[src/rtl/keypad_emulator.sv]
// Emulates a 4x4 matrix keypad: pulls a row line low when the pressed key's
// column is strobed, running a timed bounce/hold/gap contact sequence per press.
module keypad_emulator #(
  parameter int HOLD_CYCLES   = 2000000,
  parameter int BOUNCE_CYCLES = 200000,
  parameter int BOUNCE_PERIOD = 10000,
  parameter int GAP_CYCLES    = 1000000
) (
  input  logic       clk,
  input  logic       rst,
  input  logic [3:0] cols,
  output logic [3:0] rows,
  input  logic [3:0] key_code,
  input  logic       key_valid,
  output logic       key_ready,
  output logic [3:0] active_key,
  output logic       contact,
  output logic       done,
  output logic [1:0] dbg_state_o
);

  localparam int MAX_HB  = (HOLD_CYCLES > BOUNCE_CYCLES) ? HOLD_CYCLES : BOUNCE_CYCLES;
  localparam int MAX_PG  = (BOUNCE_PERIOD > GAP_CYCLES) ? BOUNCE_PERIOD : GAP_CYCLES;
  localparam int MAX_ALL = (MAX_HB > MAX_PG) ? MAX_HB : MAX_PG;
  localparam int CW      = $clog2(MAX_ALL) + 1;

  localparam logic [CW-1:0] HOLD_LAST   = CW'(HOLD_CYCLES - 1);
  localparam logic [CW-1:0] BOUNCE_LAST = CW'(BOUNCE_CYCLES - 1);
  localparam logic [CW-1:0] PERIOD_LAST = CW'(BOUNCE_PERIOD - 1);
  localparam logic [CW-1:0] GAP_LAST    = CW'(GAP_CYCLES - 1);
  localparam logic [CW-1:0] ONE         = CW'(1);

  typedef enum logic [1:0] {IDLE = 2'd0, BOUNCE = 2'd1, HOLD = 2'd2, GAP = 2'd3} state_e;

  // Handshake: a request transfers on any rising clk edge where key_valid and
  // key_ready are both high; key_ready is high exactly while the FSM is IDLE.
  state_e        state_q;
  logic [CW-1:0] cnt_q;
  logic [CW-1:0] ph_q;
  logic          contact_q;
  logic          done_q;
  logic [3:0]    key_q;

  always_ff @(posedge clk or posedge rst) begin
    if (rst) begin
      state_q   <= IDLE;
      cnt_q     <= '0;
      ph_q      <= '0;
      contact_q <= 1'b0;
      done_q    <= 1'b0;
      key_q     <= 4'h0;
    end else begin
      done_q <= 1'b0;
      case (state_q)
        IDLE: begin
          if (key_valid) begin
            key_q     <= key_code;
            contact_q <= 1'b1;
            cnt_q     <= '0;
            ph_q      <= '0;
            state_q   <= (BOUNCE_CYCLES > 0) ? BOUNCE : HOLD;
          end
        end
        BOUNCE: begin
          if (cnt_q == BOUNCE_LAST) begin
            state_q   <= HOLD;
            cnt_q     <= '0;
            contact_q <= 1'b1;
          end else begin
            cnt_q <= cnt_q + ONE;
            // ph_q tracks position inside the current open/closed half-period
            if (ph_q == PERIOD_LAST) begin
              ph_q      <= '0;
              contact_q <= ~contact_q;
            end else begin
              ph_q <= ph_q + ONE;
            end
          end
        end
        HOLD: begin
          if (cnt_q == HOLD_LAST) begin
            cnt_q     <= '0;
            contact_q <= 1'b0;
            if (GAP_CYCLES > 0) begin
              state_q <= GAP;
            end else begin
              state_q <= IDLE;
              done_q  <= 1'b1;
            end
          end else begin
            cnt_q <= cnt_q + ONE;
          end
        end
        GAP: begin
          if (cnt_q == GAP_LAST) begin
            state_q <= IDLE;
            done_q  <= 1'b1;
          end else begin
            cnt_q <= cnt_q + ONE;
          end
        end
        default: state_q <= IDLE;
      endcase
    end
  end

  logic [1:0] row_idx;
  logic [1:0] col_idx;

  always_comb begin
    row_idx = 2'd0;
    col_idx = 2'd0;
    case (key_q)
      4'h1: begin row_idx = 2'd0; col_idx = 2'd0; end
      4'h2: begin row_idx = 2'd0; col_idx = 2'd1; end
      4'h3: begin row_idx = 2'd0; col_idx = 2'd2; end
      4'hA: begin row_idx = 2'd0; col_idx = 2'd3; end
      4'h4: begin row_idx = 2'd1; col_idx = 2'd0; end
      4'h5: begin row_idx = 2'd1; col_idx = 2'd1; end
      4'h6: begin row_idx = 2'd1; col_idx = 2'd2; end
      4'hB: begin row_idx = 2'd1; col_idx = 2'd3; end
      4'h7: begin row_idx = 2'd2; col_idx = 2'd0; end
      4'h8: begin row_idx = 2'd2; col_idx = 2'd1; end
      4'h9: begin row_idx = 2'd2; col_idx = 2'd2; end
      4'hC: begin row_idx = 2'd2; col_idx = 2'd3; end
      4'h0: begin row_idx = 2'd3; col_idx = 2'd0; end
      4'hF: begin row_idx = 2'd3; col_idx = 2'd1; end
      4'hE: begin row_idx = 2'd3; col_idx = 2'd2; end
      4'hD: begin row_idx = 2'd3; col_idx = 2'd3; end
      default: begin row_idx = 2'd0; col_idx = 2'd0; end
    endcase
  end

  always_comb begin
    rows = 4'b1111;
    if (contact_q && !cols[col_idx]) rows[row_idx] = 1'b0;
  end

  assign key_ready   = (state_q == IDLE);
  assign active_key  = key_q;
  assign contact     = contact_q;
  assign done        = done_q;
  assign dbg_state_o = state_q;

endmodule

[config.mk]
export PLATFORM = asap7
export DESIGN_NAME = keypad_emulator
export DESIGN_NICKNAME = d
export VERILOG_FILES = /design/src/rtl/keypad_emulator.sv
export SDC_FILE = /design/constraint.sdc
export NUM_CORES = 1
export LEC_CHECK = 0
export BUFFER_PORTS_ARGS = -buffer_cell BUFx4_ASAP7_75t_R
export CORE_ASPECT_RATIO = 0.75
export CORE_MARGIN = 2
export CORE_UTILIZATION = 55
export CORNER = WC
export DETAILED_ROUTE_END_ITERATION = 10
export GPL_TIMING_DRIVEN = 0
export PLACE_DENSITY = 0.72
export SYNTH_ARGS = -nofsm -noshare
export SYNTH_HDL_FRONTEND = slang
export SYNTH_SLANG_ARGS = --single-unit
[constraint.sdc]
# times in ps, capacitances in fF
create_clock -name clk -period 660 [get_ports clk]
set_clock_uncertainty 5 [all_clocks]
set_input_delay 66 -clock clk [delete_from_list [all_inputs] [get_ports clk]]
set_output_delay 66 -clock clk [all_outputs]
set_load 10 [all_outputs]
==> results.cfg <==
[grt]
first_global_vias = 3213
grt_pass1_wl_mm = 1.61
grt_max_degree = 31
overflow = 0
grt_use_total_pct = 6.59

[die]
die_h_um = 12.2
coreArea_um2 = 85.4
rows = 29
die_w_um = 15.0
io_pins = 24
die-area_um2 = 183
start_util_pct = 58.2

[route]
routed_via_density = 7.26
avgRoutedWirePerCell_um = 1.97
vias = 3659
wl_um = 992
drt_first_pass_iters = 4
drtAntennaViolNets = 0
drt_iter0_markers = 153
drc = 0

[synthesis]
synth_seq_cells = 52
postSynthAreaPerCell_um2 = 0.137
synthArstFlopShare_pct = 100
synth.area.top_cells = DFFASRHQNx1, AND3x1, AND2x2, AO21x1, INVx1
yosysWarnings = 1
yosysTopAreaCell = DFFASRHQNx1
yosysSeqAreaShare_pct = 39.6
synth_cell_type_count = 40
netlist_instances = 363
synth_top_area_share_pct = 39.6
syn_area_um2 = 49.7
synthFlopType = DFFASRHQNx1

[place]
numPortBuffers = 23
routabilityCongestion = 0.590
dp_hpwl_um = 777
postPlaceCellArea_um2 = 56.3

[clocking]
postCtsSetupBuffers = 0
cts_tree = built
cts_sinks = 52
cts_buffer_depth = 2
numCtsBuffers = 5
cts_root_buf = BUFx4
insertion_delay_ps = 86
ctsHoldBuffers = 0
h-tree-depth = 2
ctsResizeCount = 0
path_clk_slew_ps = 46

[final_layout]
area_growth_syn_to_layout_pct = 14.8
fillers = 512
antennaDiodeCount = 0
fin_nets = 456
multi_input_area_um2 = 25.7
final-seq-area_um2 = 19.7
stdcell_area_um2 = 57.1
drive_gt1_share_pct = 32.7

[sta]
finalSetupViolCount = 0
final-hold-violation-count = 0
rsz0062_at_grt = false
tightest_slew_ps = 109
final_max_slew_viol_count = 0
slew_headroom_pct = 65.8
fmax_mhz = 1560
min_period_ps = 643
setup_tns_ps = 0
period_share_pct = 97.4

[setup_path]
r2r_slack_ps = 58
timing.rr.start = cnt_q[2]
cp-end-kind = output port
reg2reg_to = ph_q[10]
cp.required_ps = 589
reg2reg_depth = 9
crit_arrival_ps = 572
critical_path.max_fanout = 9
crit_path_start_kind = flop
crit_type = flop to output port

[pwr]
power_density_nw_per_um2 = 4760
peakVddDrop_uv = 3130
total_power_w = 0.000272
p_leak_nw = 652

[status]
status = finished, final reports clean

[hold_path]
hp-class = input port to async pin

[job]
cap_violations = 0
==> kinds of logic after synthesis <==
family,after synthesis,synth area share (%)
and+or+nand+nor,157,30.9
buffers and inverters,66,8.56
other,1,0.0880
AOI/OAI and AO/OA,74,16.6
DFF,52,39.6
xor gates and xnor gates,13,4.19
==> layer usage <==
metal / wire length (µm) / track usage [%] / share of wire (%)
M3: 436 / 11.9 / 44
M4: 112 / 1.76 / 11
M6: 0 / 0 / 0
M2: 434 / 17.5 / 44
M7: 0 / 0 / 0
M5: 9 / 0.795 / 0.91
==> stage by stage <==
stage / worst slack [ps] / util, % / instances / hold slack, ps
2_1_floorplan: 78.5 / - / 414 / 75.8
3_3_place_gp: 70.7 / 65.6 / 495 / 91.3
3_5_place_dp: 70.7 / 66.0 / 496 / 96.3
4_1_cts: 18.1 / 66.8 / 504 / 2.95
5_1_grt: 1.43 / 66.8 / 504 / 1.63
6_report: 17.4 / 66.8 / 504 / 3.01
==> cell usage after synthesis (8+ instances only) <==
library cell	n
AND2x2	23
AND3x1	24
AND4x1	9
AND5x1	8
AO21x1	21
BUFx2	14
DFFASRHQNx1	52
INVx1	40
NAND2x1	9
NOR2x1	15
OA211x2	10
OA21x2	11
OAI21x1	15
OR2x2	16
OR3x1	19
OR4x1	13
XNOR2x2	10
==> sequential cells by signal, indices dropped and copies added, names as in the netlist <==
| name | flops |
|---|---|
| cnt_q | 22 |
| dbg_state_o | 2 |
| ph_q | 22 |
| active_key | 4 |
| done | 1 |
| contact | 1 |
==> worst max-delay path, stage by stage, from the launching register on <==
cell         delay, ps
DFFASRHQNx1         87
BUFx2               52
INVx1               44
AND2x2              42
AO32x1              44
OA21x2              37
OR4x1               71
OR3x1               50
BUFx4               56
==> cell type report <==
class | instances | area share (%)
multi-input combinational | 244 | 45.0
sequential | 52 | 34.5
timing repair buffer | 24 | 4.68
buffer | 25 | 4.29
tie | 52 | 3.99
inverter | 41 | 3.22
tap | 58 | 2.96
clock buffer | 5 | 0.894
clock inverter | 3 | 0.383
==> layout by cell type, fill, tap and decap left out, types with 3 or more instances in the layout <==
master       instances
AOI21x1              6
OR5x1                6
XNOR2x2             10
AND5x1               8
NOR2x1              15
BUFx3                3
AND3x1              24
DFFASRHQNx1         52
BUFx4               28
NOR3x1               4
INVx1               39
AND2x2              23
NAND2x1              9
BUFx6f               6
XOR2x2               3
AO21x1              21
OR3x1               19
OA211x2             10
OR4x1               13
AND4x2               3
OA21x2              11
INVx3                4
BUFx2               14
TIEHIx1             52
OAI21x1             15
OR2x2               16
OR4x2                3
AND4x1               9
AO32x1               3
==> power breakdown <==
part | switching [W] | internal [W]
Clock | 0.0000234 | 0.0000123
Sequential | 0.0000120 | 0.0000654
Combinational | 0.0000888 | 0.0000691
Total | 0.000124 | 0.000147
==> how the worst max path moves through the flow <==
stage | from | endpoint | slack [ps] | cells after the start
4_1_cts | active_key[1] | rows[0] | 18 | 8
5_1_grt | active_key[1] | rows[0] | 1 | 8
6_report | active_key[1] | rows[0] | 17 | 8
2_1_floorplan | active_key[1] | rows[0] | 78 | 7
3_3_place_gp | cnt_q[1] | ph_q[10] | 71 | 9
3_5_place_dp | cnt_q[1] | ph_q[10] | 71 | 9
Note: power is estimated with default switching activity, not from simulation.
